`src/rtl/led_frame_ctrl.sv`:
```
// 4x4 LED matrix frame controller: two-port round-robin writes into a back buffer,
// frame-synchronous commit to a front buffer, and row scan with dead time and per-column PWM.
module led_frame_ctrl #(
  parameter int unsigned PRESCALE    = 16,
  parameter int unsigned DEAD_CYCLES = 8
) (
  input  logic       clk,
  input  logic       rst,
  input  logic       enable,
  input  logic       wr0_valid,
  input  logic [3:0] wr0_addr,
  input  logic [7:0] wr0_data,
  output logic       wr0_ready,
  input  logic       wr1_valid,
  input  logic [3:0] wr1_addr,
  input  logic [7:0] wr1_data,
  output logic       wr1_ready,
  input  logic       commit,
  output logic       commit_pending,
  output logic       frame_start,
  output logic [3:0] aled,
  output logic [3:0] kled_tri
);

  localparam int unsigned CMAX = (PRESCALE > DEAD_CYCLES) ? PRESCALE : DEAD_CYCLES;
  localparam int unsigned CW   = $clog2(CMAX + 1);
  localparam logic [CW-1:0] DEAD_LAST = CW'(DEAD_CYCLES - 1);
  localparam logic [CW-1:0] PS_LAST   = CW'(PRESCALE - 1);

  // S_PARK is row 0 dead time held at frame start; leaving it is a frame boundary.
  typedef enum logic [1:0] {
    S_PARK,
    S_DEAD,
    S_ON
  } state_e;

  state_e        state_q, state_d;
  logic [1:0]    row_q, row_d;
  logic [CW-1:0] cnt_q, cnt_d;
  logic [7:0]    step_q, step_d;
  logic          boundary;

  logic [7:0] front_q [16];
  logic [7:0] front_d [16];
  logic [7:0] back_q  [16];
  logic [7:0] back_d  [16];

  logic       rr_q, rr_d;
  logic       pend_q, pend_d;
  logic       fs_q, fs_d;
  logic [3:0] aled_q, aled_d;
  logic [3:0] kled_q, kled_d;
  logic       gnt0, gnt1, copy;

  // Scan sequencer.
  always_comb begin
    state_d  = state_q;
    row_d    = row_q;
    cnt_d    = cnt_q;
    step_d   = step_q;
    boundary = 1'b0;
    if (!enable) begin
      state_d  = S_PARK;
      row_d    = '0;
      cnt_d    = '0;
      step_d   = '0;
      boundary = 1'b1;
    end else begin
      unique case (state_q)
        S_PARK: begin
          state_d  = S_DEAD;
          row_d    = '0;
          cnt_d    = '0;
          step_d   = '0;
          boundary = 1'b1;
        end
        S_DEAD: begin
          if (cnt_q == DEAD_LAST) begin
            state_d = S_ON;
            cnt_d   = '0;
            step_d  = '0;
          end else begin
            cnt_d = cnt_q + CW'(1);
          end
        end
        S_ON: begin
          if (cnt_q == PS_LAST) begin
            cnt_d = '0;
            if (step_q == 8'hFF) begin
              state_d  = S_DEAD;
              row_d    = row_q + 2'd1;
              step_d   = '0;
              boundary = (row_q == 2'd3);
            end else begin
              step_d = step_q + 8'd1;
            end
          end else begin
            cnt_d = cnt_q + CW'(1);
          end
        end
        default: state_d = S_PARK;
      endcase
    end
  end

  // Matrix drive, registered from the current scan position.
  always_comb begin
    aled_d = '0;
    kled_d = '0;
    if (state_q == S_ON) begin
      aled_d[row_q] = 1'b1;
      for (int unsigned c = 0; c < 4; c++) begin
        kled_d[c] = step_q < front_q[{row_q, 2'(c)}];
      end
    end
    fs_d = boundary & enable;
  end

  // Arbiter, commit and buffers.
  always_comb begin
    gnt0   = wr0_valid & (~wr1_valid | ~rr_q);
    gnt1   = wr1_valid & (~wr0_valid | rr_q);
    rr_d   = rr_q;
    if (gnt0) rr_d = 1'b1;
    if (gnt1) rr_d = 1'b0;
    copy   = boundary & (pend_q | commit);
    pend_d = copy ? 1'b0 : (pend_q | commit);
    back_d = back_q;
    if (gnt0) back_d[wr0_addr] = wr0_data;
    if (gnt1) back_d[wr1_addr] = wr1_data;
    // Copy from back_q so a same-cycle write reaches only the back buffer.
    front_d = copy ? back_q : front_q;
  end

  always_ff @(posedge clk or negedge rst) begin
    if (!rst) begin
      state_q <= S_PARK;
      row_q   <= '0;
      cnt_q   <= '0;
      step_q  <= '0;
      rr_q    <= 1'b0;
      pend_q  <= 1'b0;
      fs_q    <= 1'b0;
      aled_q  <= '0;
      kled_q  <= '0;
      front_q <= '{default: '0};
      back_q  <= '{default: '0};
    end else begin
      state_q <= state_d;
      row_q   <= row_d;
      cnt_q   <= cnt_d;
      step_q  <= step_d;
      rr_q    <= rr_d;
      pend_q  <= pend_d;
      fs_q    <= fs_d;
      aled_q  <= aled_d;
      kled_q  <= kled_d;
      front_q <= front_d;
      back_q  <= back_d;
    end
  end

  assign wr0_ready      = gnt0;
  assign wr1_ready      = gnt1;
  assign commit_pending = pend_q;
  assign frame_start    = fs_q;
  assign aled           = aled_q;
  assign kled_tri       = kled_q;

endmodule

```
`config.mk`:
```
export PLATFORM = ihp-sg13g2
export DESIGN_NAME = led_frame_ctrl
export DESIGN_NICKNAME = d
export VERILOG_FILES = /design/src/rtl/led_frame_ctrl.sv
export SDC_FILE = /design/constraint.sdc
export NUM_CORES = 1
export LEC_CHECK = 0
export ABC_AREA = 0
export BUFFER_PORTS_ARGS = -buffer_cell sg13g2_buf_2
export CORE_MARGIN = 25
export CORE_UTILIZATION = 35
export DETAILED_ROUTE_END_ITERATION = 10
export PLACE_DENSITY = 0.5
export RECOVER_POWER = 25
export SLEW_MARGIN = 20
export SYNTH_ARGS = -nofsm -noshare
export SYNTH_HDL_FRONTEND = slang
export SYNTH_SLANG_ARGS = --single-unit
export TNS_END_PERCENT = 30
```
`constraint.sdc`:
```
create_clock -name clk -period 1.7 [get_ports clk]
set_input_delay 0 -clock clk [delete_from_list [all_inputs] [get_ports clk]]
set_output_delay 0 -clock clk [all_outputs]
set_load 0.05 [all_outputs]
```
# After elaboration in Yosys (flattened, before gate mapping)

Cells that the tools add are included.
W data, S select, Z words.

Register bits after elaboration: 284
Output and inout port bits: 12
Logic and storage cells: 142

Add/subtract/negate cells: 3
Order comparisons: 14
Equal/unequal tests: 11
Mux-type cells: 49
Bitwise operators: 16
Reductions and logical operators: 8

Operator list:

| kind                  | count |
|---|---|
| $bwmux W128           | 2 |
| $mux W128             | 2 |
| $bmux W8 S4           | 4 |
| $mux W8               | 14 |
| $demux W8 S4          | 2 |
| $lt A8 B8 Y1          | 4 |
| $ge A5 B5 Y1 const B  | 6 |
| $not A4 Y5            | 6 |
| $pmux W8 S3           | 1 |
| $mux W5               | 3 |
| $pmux W5 S3           | 1 |
| $mux W2               | 7 |
| $lt A5 B1 Y1 const B  | 2 |
| $ne A3 B3 Y1 const B  | 3 |
| $reduce_and A3 Y1     | 3 |
| $add A8 B1 Y8 const B | 1 |
| $eq A8 B8 Y1 const B  | 1 |
| $mux W4               | 2 |
| $mux W1               | 7 |
| $pmux W2 S3           | 1 |
| $add A5 B1 Y5 const B | 1 |
| $eq A5 B3 Y1 const B  | 1 |
| $eq A5 B4 Y1 const B  | 1 |
| $and A1 B1 Y1         | 4 |
| 15 further kinds      | 22 |

# Depth between registers and ports, before layout

Gate-level depths: netlist (run 1).

Depth in word-level cells: 9
Gate-level depth with buffers: 12
Mapped depth without buffers: 7

# Worst setup path after synthesis (run 1)

No wires, ideal clock.

Kind: register to register
From: register step_q[2]
To: register front_q[0] (netlist bit)
Setup time: 0.118 ns
Arrival time: 1.470 ns
Data required time: 1.582 ns
Path slack: 0.112 ns
Cell stages (with the launch flop): 13
Clock period less this slack: 1.588 ns
Path through: dfrbpq_1 buf_8 and4_1 buf_8 nand4_1 or2_1 buf_4 o21ai_1 nand2b_2 buf_4 buf_16 buf_16 mux2_1

Word-level cells in the longest chain between the ends: 6

Ends and longest elaborated chain:

| element                | RTL line | RTL |
|---|---|---|
| from (decl)            | 40       | `logic [7:0] step_q, step_d;` |
| from (signal assigned) | 152      | `step_q <= step_d;` |
| $eq A8 B8 Y1           | 89       | `if (step_q == 8'hFF) begin` |
| $mux W1                | 89       |  |
| $mux W1                | 87       | `if (cnt_q == PS_LAST) begin` |
| $pmux W1 S2            | 69       | `unique case (state_q)` |
| $mux W1                | 62       | `if (!enable) begin` |
| $and A1 B1 Y1          | 126      | `copy = boundary & (pend_q \| commit);` |
| to (signal assigned)   | 158      | `front_q <= front_d;` |
| to (decl)              | 43       | `logic [7:0] front_q [16];` |

Every way passes these cells.
A chain may end at the register's enable or synchronous reset.

# Worst setup path in the final report (run 1)

From: register step_q[3]
To: register front_q[19] (netlist bit)

The elaborated chain is that of the path after synthesis.

==> run metrics, run 1 <==
status=finished clean; DR pass1 iterations=4; yosys warns=1; WHS Path Cells=2; core area=74460 µm²; setup_tns=0 ns; Root Buffer=buf_8; Clock Tree Buf Depth=3; Tap Cells=0; first-pass GRT wire length=81320 µm; PwrDens=723.2 nW/µm²; wire length per cell=42.63 µm; Clk pwr share=27.4%; Die H=324.4 µm; Syn Inst Count=1113; synth-to-layout area growth=11.13%; Syn Std Cell Area=26360 µm²; syn_area_per_cell=23.69 µm²; Final ANT Viol Nets=0; CP Data Required Time=1.89 ns; fin crit share=91.59%; DR vias=9083; sw frac=17.61%; FF+latch count, synth=284; r2r worst-path depth=9; unrepaired setup endpoints after global routing=no; die footprint=105300 µm²; Setup violations, final=0; Crit. End Element=register; net count of the mapped netlist=1143; HP Class=in -> reg; CTS HTree Levels=3; port bufs=41; initial antenna violation count=0; total track usage=6.839%; critical path class=reg -> reg; final instance area=29300 µm²; most used cell along the critical path=buf_4; CP arrival=1.75 ns; Via density=6.960; final hold vios=0; Max Cap Viol=0; slew margin rel.=85.34%; Seq pwr share=59.2%; Area after DPL=27140 µm²; crit-path max cell delay=0.20 ns; Gate power share=13.4%; achievable clock frequency=642.2 MHz; Sink Count=284; minimum clock period=1.557 ns; Worst Tran Pin Value=0.3676 ns; DIE WIDTH=324.4 µm; final slew viol count=0; share of cells above drive strength 1=11.34%; crit path launch type=register; initial core utilization=35.40%; CP max stage cell=dfrbpq_1; Int Pwr=17.45 mW; Post-Route WL=55640 µm; sequential fraction of the synthesis area=52.78%; Layout Utilization=39.34%; post-route DRC violation count=0; row count=72; max-fanout violation count=0; dpl hpwl=41380 µm; Num CTS Buffers=45; VDD IR max=0.008578 V; Most used DFF post-synth=dfrbpq_1; vias in the first global route=10029; TritonCTS clock tree=done; io pins=42; worst-path fanout max=8; DRT iter0 DRCs=488; Clock Pin Slew Worst Setup and Hold Paths=0.03 ns; worst skew pair latency=0.31 ns; P_leak=3037 nW; routability congestion estimate=0.4505; NetSw=3.731 mW; largest net degree at the start of global routing=9; crit-path cells=and4_1, nand4_1, or2_1, o21ai_1, nand2b_2, buf_8, buf_4, buf_4, mux2_1; diode count=0; Worst Clk Skew=0.007828 ns; Yosys cell types=30; GR Overflow Total=0; nets@finish=1332
routing by layer:
metal	routed length, µm	global-route usage, %	vias to the layer above
Metal5	0	0	-
Metal4	760	0.07948	0
Metal3	25700	11.50	106
Metal2	29180	16.22	4339
Metal1	-	-	4638
power groups by stage:
stage / clock network (mW) / logic (mW) / registers, mW
after floorplan: 0 / 2.37 / 12.3
after global placement: 0 / 2.79 / 12.6
after detailed placement: 0 / 2.82 / 12.6
after CTS: 5.86 / 2.86 / 12.6
after global routing: 6.11 / 3.11 / 12.7
final: 5.80 / 2.84 / 12.5
final timing paths:
| kind | slack (ns) | end | startpoint |
|---|---|---|---|
| worst max register to register | 0.14 | front_q[19] | step_q[3] |
| worst min-delay path | 0.03 | back_q[18] | wr1_data[2] |
| max in group asynchronous | 0.48 | front_q[48] | rst |
| worst max-delay path | 0.14 | front_q[19] | step_q[3] |
| min in group asynchronous | 0.37 | front_q[54] | rst |
| worst min register to register | 0.31 | front_q[110] | back_q[110] |
cells in the final DEF, fill, tap and decap left out, types with 2 or more instances in the layout:
master,count
a221oi_1,8
nor2b_1,10
a22oi_1,14
nand4_1,10
a21oi_1,12
or3_1,2
mux2_1,422
mux4_1,24
buf_1,147
nand2_1,53
nand3_1,10
inv_1,13
and3_1,11
nor4_1,2
buf_8,17
o21ai_1,29
buf_16,40
nor3_1,10
buf_2,67
dlygate4sd3_1,9
nor2_1,47
dfrbpq_1,283
buf_4,19
nand3b_1,3
and2_1,3
or2_1,3
or4_1,9
nand2b_1,21
stage by stage:
step | hold WS [ns] | power [mW] | cells | worst slack (ns)
6_report | 0.03184 | 21.19 | 1305 | 0.1429
5_1_grt | 0.01305 | 21.95 | 1305 | 0.02559
4_1_cts | 0.007341 | 21.29 | 1304 | 0.04677
3_5_place_dp | 0.1659 | 15.46 | 1245 | 0.04458
3_3_place_gp | 0.1702 | 15.43 | 1245 | 0.03566
2_1_floorplan | 0.07617 | 14.67 | 1113 | 0.1123
cell families (layout without fill, tap and decap cells):
logic type / count (synthesis) / in the layout / synth area share [%]
xor+xnor: 1 / 1 / 0.05506
simple gates: 198 / 198 / 6.649
mux: 446 / 446 / 32.51
flops: 284 / 284 / 52.78
compound gates: 63 / 63 / 2.428
buf+inv: 121 / 313 / 5.575
flip-flops by register name, indices dropped and copies added (netlist names):
| register | flops |
|---|---|
| commit_pending | 1 |
| row_q | 2 |
| frame_start | 1 |
| aled | 4 |
| step_q | 8 |
| back_q | 128 |
| rr_q | 1 |
| state_q | 2 |
| kled_tri | 4 |
| cnt_q | 5 |
| front_q | 128 |
repair_timing:
item | CTS | global route
endpoints found under the setup margin | 0 | 116
resized for setup | 0 | 4
hold buffers | 9 | 0
setup buffers | 0 | 1
hold endpoints to repair | 27 | 0
cell type report:
class                   instances  area [µm²]
fillers                      4405       45170
flip-flops and latches        284       13910
multi-input cells             708       10990
repair buffers                250        2286
clock buffers                  49        2027
inverters                      13       70.76
clock inverters                 1       10.89
worst max-delay path: cells and delay by family (launching register included):
kind	cells	cell delay [ns]
flops	1	0.20
compound gates	1	0.16
mux	1	0.14
simple gates	4	0.60
buf+inv	3	0.33
Yosys cell counts (all sizes together), types with 3 or more instances:
cell	count	share of area, %
mux2	422	29
dfrbpq	284	53
buf	108	5.3
nand2	53	1.5
nor2	48	1.3
o21ai	29	1.0
mux4	24	3.5
nand2b	22	0.78
a22oi	14	0.58
inv	13	0.27
a21oi	12	0.41
and3	11	0.53
nor2b	11	0.38
nand3	10	0.34
nand4	10	0.41
nor3	10	0.34
or4	9	0.50
a221oi	8	0.44
and2	3	0.10
nand3b	3	0.14
or2	3	0.10
No activity file was read; power rests on OpenSTA's default activity.
==> run 2: changes to the inputs <==
--- a/config.mk
+++ b/config.mk
@@ -12,6 +12,7 @@
 export DETAILED_ROUTE_END_ITERATION = 10
 export PLACE_DENSITY = 0.5
 export RECOVER_POWER = 25
+export SKIP_LAST_GASP = 1
 export SLEW_MARGIN = 20
 export SYNTH_ARGS = -nofsm -noshare
 export SYNTH_HDL_FRONTEND = slang
==> constraint.sdc (replaced) <==
create_clock -name clk -period 1.65 [get_ports clk]
set_input_delay 0 -clock clk [delete_from_list [all_inputs] [get_ports clk]]
set_output_delay 0 -clock clk [all_outputs]
set_load 0.05 [all_outputs]
==> run metrics, run 2 (synthesis gave the netlist of run 1 again) <==
Via density=6.895 (was 6.960); io pins=42 (unchanged); DIE WIDTH=324.4 µm (unchanged); CTS HTree Levels=3 (unchanged); DRT iter0 DRCs=418 (was 488); vias in the first global route=9835 (was 10029); crit-path cells=buf_8, buf_1, mux2_1, a221oi_1, or4_1, nand4_1, a21oi_1, o21ai_1 (was and4_1, nand4_1, or2_1, o21ai_1, nand2b_2, buf_8, buf_4, buf_4, mux2_1); Final ANT Viol Nets=0 (unchanged); crit path to=kled_tri[2] (was front_q[19]); TritonCTS clock tree=done (unchanged); CP max stage cell=dfrbpq_1 (unchanged); largest net degree at the start of global routing=9 (unchanged); Register Area=13910 µm² (about the same); HP Class=in -> reg (unchanged); dpl hpwl=41290 µm (was 41380 µm); final hold vios=0 (unchanged); routability congestion estimate=0.4506 (was 0.4505); total track usage=6.803% (was 6.839%); Stages on worst setup path=8 (was 9); area of the multi-input gates=10980 µm² (was 10990 µm²); core area=74460 µm² (unchanged); Total Power=21.86 mW (was 21.19 mW); share of cells above drive strength 1=11.90% (was 11.34%); crit-path max cell delay=0.24 ns (was 0.20 ns); crit path launch=row_q[0] (was step_q[3]); Sink Count=284 (unchanged); DR pass1 iterations=4 (unchanged); nets@finish=1338 (was 1332); Clock Tree Buf Depth=3 (unchanged); Max Cap Viol=0 (unchanged); post-route DRC violation count=0 (unchanged); CP arrival=1.76 ns (was 1.75 ns); worst skew pair latency=0.31 ns (about the same); Non-Filler Instances=1311 (was 1305); worst r2r src=row_q[0] (was step_q[3]); critical path class=reg -> reg (unchanged); cell family with most CP delay=buffers and inverters (was simple AND/OR/NAND/NOR gates); Layout Utilization=39.39% (was 39.34%); minimum clock period=1.575 ns (was 1.557 ns); r2r worst-path depth=8 (was 9); VDD IR max=0.007219 V (was 0.008578 V); slew margin rel.=85.18% (was 85.34%); crit path launch type=register (unchanged); wire length per cell=42.75 µm (was 42.63 µm); Die H=324.4 µm (unchanged); Num CTS Buffers=45 (unchanged); synth-to-layout area growth=11.27% (was 11.13%); CP Data Required Time=1.83 ns (was 1.89 ns); fin crit share=95.43% (was 91.59%); final hold slack=0.02841 ns (was 0.03184 ns); Post-Place Cells=1253 (was 1245); diode count=0 (unchanged); PwrDens=745.4 nW/µm² (was 723.2 nW/µm²); Setup violations, final=0 (unchanged); Worst Tran Pin Value=0.3716 ns (was 0.3676 ns); worst-path fanout max=8 (unchanged); row count=72 (unchanged); # fillers=4395 (was 4405); port bufs=41 (unchanged); DR vias=9039 (was 9083); RR Endpoint=kled_tri[2] (was front_q[19]); Area after DPL=27130 µm² (was 27140 µm²); final slew viol count=0 (unchanged); largest registers=back_q x128, front_q x128, step_q x8 (unchanged); commonest non-fill, non-tap cell in the layout=mux2_1 (unchanged); most frequent cells in the layout=mux2_1, dfrbpq_1, buf_1, buf_2, nand2_1 (unchanged); Tap Cells=0 (unchanged); P_leak=3036 nW (was 3037 nW); max-fanout violation count=0 (unchanged); Clock Pin Slew Worst Setup and Hold Paths=0.03 ns (about the same); Worst Clk Skew=0.009091 ns (was 0.007828 ns); unrepaired setup endpoints after global routing=yes (was no); GR Overflow Total=0 (unchanged); r2r setup slk=0.08 ns (was 0.14 ns); initial antenna violation count=0 (unchanged); Crit. End Element=register (unchanged); final instance area=29330 µm² (was 29300 µm²); Post-Route WL=56040 µm (was 55640 µm); die footprint=105300 µm² (unchanged); achievable clock frequency=635.1 MHz (was 642.2 MHz); first-pass GRT wire length=80650 µm (was 81320 µm); initial core utilization=35.40% (unchanged); status=finished clean (unchanged); CP Buf/Inv Count=2 (was 3); Root Buffer=buf_8 (unchanged)
-- run 2: repair_timing --
action,CTS,global route
hold endpoints to repair,26,0
setup buffers,0,0
setup endpoints to repair,0,100
hold buffers,8,0
resized for setup,0,14
-- run 2: area by class of cell --
type | instances | share of cell area (%)
clock buffers | 49 | 6.910
clock inverters | 1 | 0.03711
inverters | 13 | 0.2412
multi-input cells | 708 | 37.44
flip-flops and latches | 284 | 47.43
repair buffers | 256 | 7.936
-- run 2: worst min-delay path by stage --
stage                 from         end  slack, ns  cells after the start
3_5_place_dp     wr1_valid        rr_q       0.17                      2
6_report       wr1_data[2]  back_q[18]       0.03                      2
5_1_grt        wr1_data[2]  back_q[58]      0.006                      2
3_3_place_gp     wr1_valid        rr_q       0.17                      2
2_1_floorplan    wr1_valid        rr_q       0.08                      1
4_1_cts        wr1_data[2]  back_q[26]      0.004                      2
-- run 2: stage by stage --
stage | TNS [ns] | setup slack, ns
3_3_place_gp | 0 | 0.001611
4_1_cts | 0 | 0.001514
6_report | 0 | 0.07537
3_5_place_dp | 0 | 0.01201
5_1_grt | -0.2404 | -0.02468
2_1_floorplan | 0 | 0.06226
-- run 2: where the power goes --
group	switching [mW]	internal (mW)
Clock	2.07	3.91
Sequential	0.841	12.1
Combinational	0.969	1.95
-- run 2: worst register-to-register path, stage delays in order (launching register included) --
cell and delay [ns]:
dfrbpq_1 0.24, buf_8 0.14, buf_1 0.23, mux2_1 0.22, a221oi_1 0.17, or4_1 0.13
nand4_1 0.14, a21oi_1 0.11, o21ai_1 0.08
-- run 2: routing by layer --
layer	track usage (%)	wire (µm)	part of all wire [%]	vias up
Metal2	16.15	29150	52	4268
Metal4	0.02385	901	1.6	0
Metal3	11.48	25990	46	125
Metal1	-	-	-	4646
Metal5	0	0	0	-
==> run 3: changes to the inputs <==
--- a/config.mk
+++ b/config.mk
@@ -6,11 +6,11 @@
 export NUM_CORES = 1
 export LEC_CHECK = 0
 export ABC_AREA = 0
-export BUFFER_PORTS_ARGS = -buffer_cell sg13g2_buf_2
 export CORE_MARGIN = 25
 export CORE_UTILIZATION = 35
 export DETAILED_ROUTE_END_ITERATION = 10
-export PLACE_DENSITY = 0.5
+export DONT_BUFFER_PORTS = 1
+export PLACE_DENSITY = 0.49
 export RECOVER_POWER = 25
 export SKIP_LAST_GASP = 1
 export SLEW_MARGIN = 20
==> constraint.sdc (replaced) <==
create_clock -name clk -period 1.65 [get_ports clk]
set_input_delay 0.2475 -clock clk [delete_from_list [all_inputs] [get_ports clk]]
set_output_delay 0.2475 -clock clk [all_outputs]
set_load 0.05 [all_outputs]
==> run metrics, run 3 (synthesis gave the netlist of run 1 again) <==
Max Cap Viol=0 (unchanged); # fillers=4373 (was 4395); CP Data Required Time=1.83 ns (about the same); first-pass GRT wire length=78950 µm (was 80650 µm); Post-Route WL=54640 µm (was 56040 µm); core area=74460 µm² (unchanged); area of the multi-input gates=10980 µm² (about the same); hold path start=enable (was wr1_data[2]); commonest non-fill, non-tap cell in the layout=mux2_1 (unchanged); vias in the first global route=9429 (was 9835); slew margin rel.=85.30% (was 85.18%); RR Endpoint=front_q[4] (was kled_tri[2]); Register Area=13910 µm² (about the same); diode count=0 (unchanged); Worst Clk Skew=0.006869 ns (was 0.009091 ns); pre-CTS WS=0.0005396 ns (was 0.01201 ns); final slew viol count=0 (unchanged); final hold vios=0 (unchanged); Die H=324.4 µm (unchanged); Setup violations, final=0 (unchanged); CTS HTree Levels=3 (unchanged); port bufs=0 (was 41); Root Buffer=buf_8 (unchanged); HP Class=in -> reg (unchanged); dpl hpwl=36170 µm (was 41290 µm); Metal2 WL=28580 µm (was 29150 µm); DR pass1 iterations=4 (unchanged); crit path launch type=register (unchanged); VDD IR max=0.006898 V (was 0.007219 V); minimum clock period=1.560 ns (was 1.575 ns); Clock Tree Buf Depth=3 (unchanged); most frequent cells in the layout=mux2_1, dfrbpq_1, buf_1, nand2_1, nor2_1 (was mux2_1, dfrbpq_1, buf_1, buf_2, nand2_1); DR vias=8595 (was 9039); crit-path max cell delay=0.20 ns (was 0.24 ns); share of cells above drive strength 1=9.872% (was 11.90%); total track usage=6.662% (was 6.803%); Final ANT Viol Nets=0 (unchanged); synth-to-layout area growth=7.165% (was 11.27%); final hold slack=0.07289 ns (was 0.02841 ns); largest net degree at the start of global routing=285 (was 9); Clock Pin Slew Worst Setup and Hold Paths=0.03 ns (about the same); TritonCTS clock tree=done (unchanged); PwrDens=762.8 nW/µm² (was 745.4 nW/µm²); initial core utilization=35.40% (unchanged); row count=72 (unchanged); initial antenna violation count=0 (unchanged); die footprint=105300 µm² (unchanged); CP max stage cell=dfrbpq_2 (was dfrbpq_1); final worst slack=0.09046 ns (was 0.07537 ns); P_leak=3106 nW (was 3036 nW); crit-path cells=and4_1, nand4_1, or2_1, o21ai_1, nand2b_2, buf_8, buf_8, buf_2, mux2_1 (was buf_8, buf_1, mux2_1, a221oi_1, or4_1, nand4_1, a21oi_1, o21ai_1); achievable clock frequency=641.2 MHz (was 635.1 MHz); worst r2r src=step_q[3] (was row_q[0]); r2r setup slk=0.09 ns (was 0.08 ns); Sink Count=284 (unchanged); unrepaired setup endpoints after global routing=yes (unchanged); Metal3 wirelength from detailed routing=25080 µm (was 25990 µm); Tap Cells=0 (unchanged); status=finished clean (unchanged); critical path class=reg -> reg (unchanged); Worst Tran Pin Value=0.3686 ns (was 0.3716 ns); r2r worst-path depth=9 (was 8); routability congestion estimate=0.4478 (was 0.4506); fin crit share=94.52% (was 95.43%); nets@finish=1202 (was 1338); DIE WIDTH=324.4 µm (unchanged); WHS Path Cells=1 (was 2); post-route DRC violation count=0 (unchanged); max-fanout violation count=0 (unchanged); largest registers=back_q x128, front_q x128, step_q x8 (unchanged); CP arrival=1.74 ns (was 1.76 ns); Via density=7.315 (was 6.895); io pins=42 (unchanged); Crit. End Element=register (unchanged); Num CTS Buffers=45 (unchanged); most used cell along the critical path=buf_8; Hold Path End=row_q[1] (was back_q[18]); DRT iter0 DRCs=514 (was 418); worst skew pair latency=0.30 ns (was 0.31 ns); GR Overflow Total=0 (unchanged); Metal4 routed WL=977 µm (was 901 µm); wire length per cell=46.51 µm (was 42.75 µm); worst-path fanout max=8 (unchanged)
run 3: changes by cell type in the layout (fill, tap and decap cells not counted), sizes merged:
cell / delta
buf: -130
dlygate4sd3: -6
run 3: layout make-up:
type,count,share of cell area (%)
repair buffers,120,4.419
multi-input cells,708,38.86
clock buffers,49,7.174
clock inverters,1,0.03854
flip-flops and latches,284,49.25
inverters,13,0.2505
run 3: how the worst max path moves through the flow:
| stage | from | end | slack [ns] | cells past startpoint |
|---|---|---|---|---|
| after floorplan | step_q[2] | front_q[0] | 0.06 | 12 |
| after global placement | step_q[3] | front_q[110] | 0.09 | 9 |
| after detailed placement | step_q[3] | front_q[14] | 0.0005 | 9 |
| after CTS | step_q[3] | front_q[75] | 0.02 | 9 |
| after global routing | row_q[0] | kled_tri[0] | -0.05 | 8 |
| final | step_q[3] | front_q[4] | 0.09 | 9 |
run 3: timing repair:
| item | CTS | global route |
|---|---|---|
| hold buffers | 1 | 1 |
| pin swaps | 1 | 2 |
| hold endpoints to repair | 1 | 3 |
| gates resized for setup | 0 | 20 |
| setup buffers | 1 | 1 |
| endpoints found under the setup margin | 9 | 104 |
run 3: routing by layer:
layer / vias to the layer above / track usage, % / share of wire [%]
Metal3: 84 / 11.10 / 46
Metal4: 2 / 0.1510 / 1.8
Metal5: - / 0 / 0.0073
Metal1: 4371 / - / -
Metal2: 4138 / 15.85 / 52
run 3: power breakdown:
| group | internal [mW] | switching, mW | total (mW) |
|---|---|---|---|
| logic | 1.90 | 0.765 | 2.66 |
| registers | 12.1 | 0.810 | 12.9 |
| clock network | 3.91 | 2.05 | 5.97 |
run 3: worst max-delay path, delay by kind of cell (launching register included):
kind	cells	cell delay [ns]
simple gates	4	0.62
buf+inv	3	0.33
flops	1	0.20
compound gates	1	0.14
mux	1	0.14
run 3: through the flow:
step | power (mW) | area, µm² | cells | TNS [ns] | util [%]
final | 21.55 | 28250 | 1175 | 0 | 37.94
after global placement | 15.61 | 26050 | 1121 | 0 | 34.99
after floorplan | 15.11 | 26360 | 1113 | 0 | -
after detailed placement | 15.65 | 26050 | 1121 | 0 | 34.99
after global routing | 22.35 | 28250 | 1175 | -0.3375 | 37.94
after CTS | 21.64 | 28110 | 1173 | 0 | 37.76
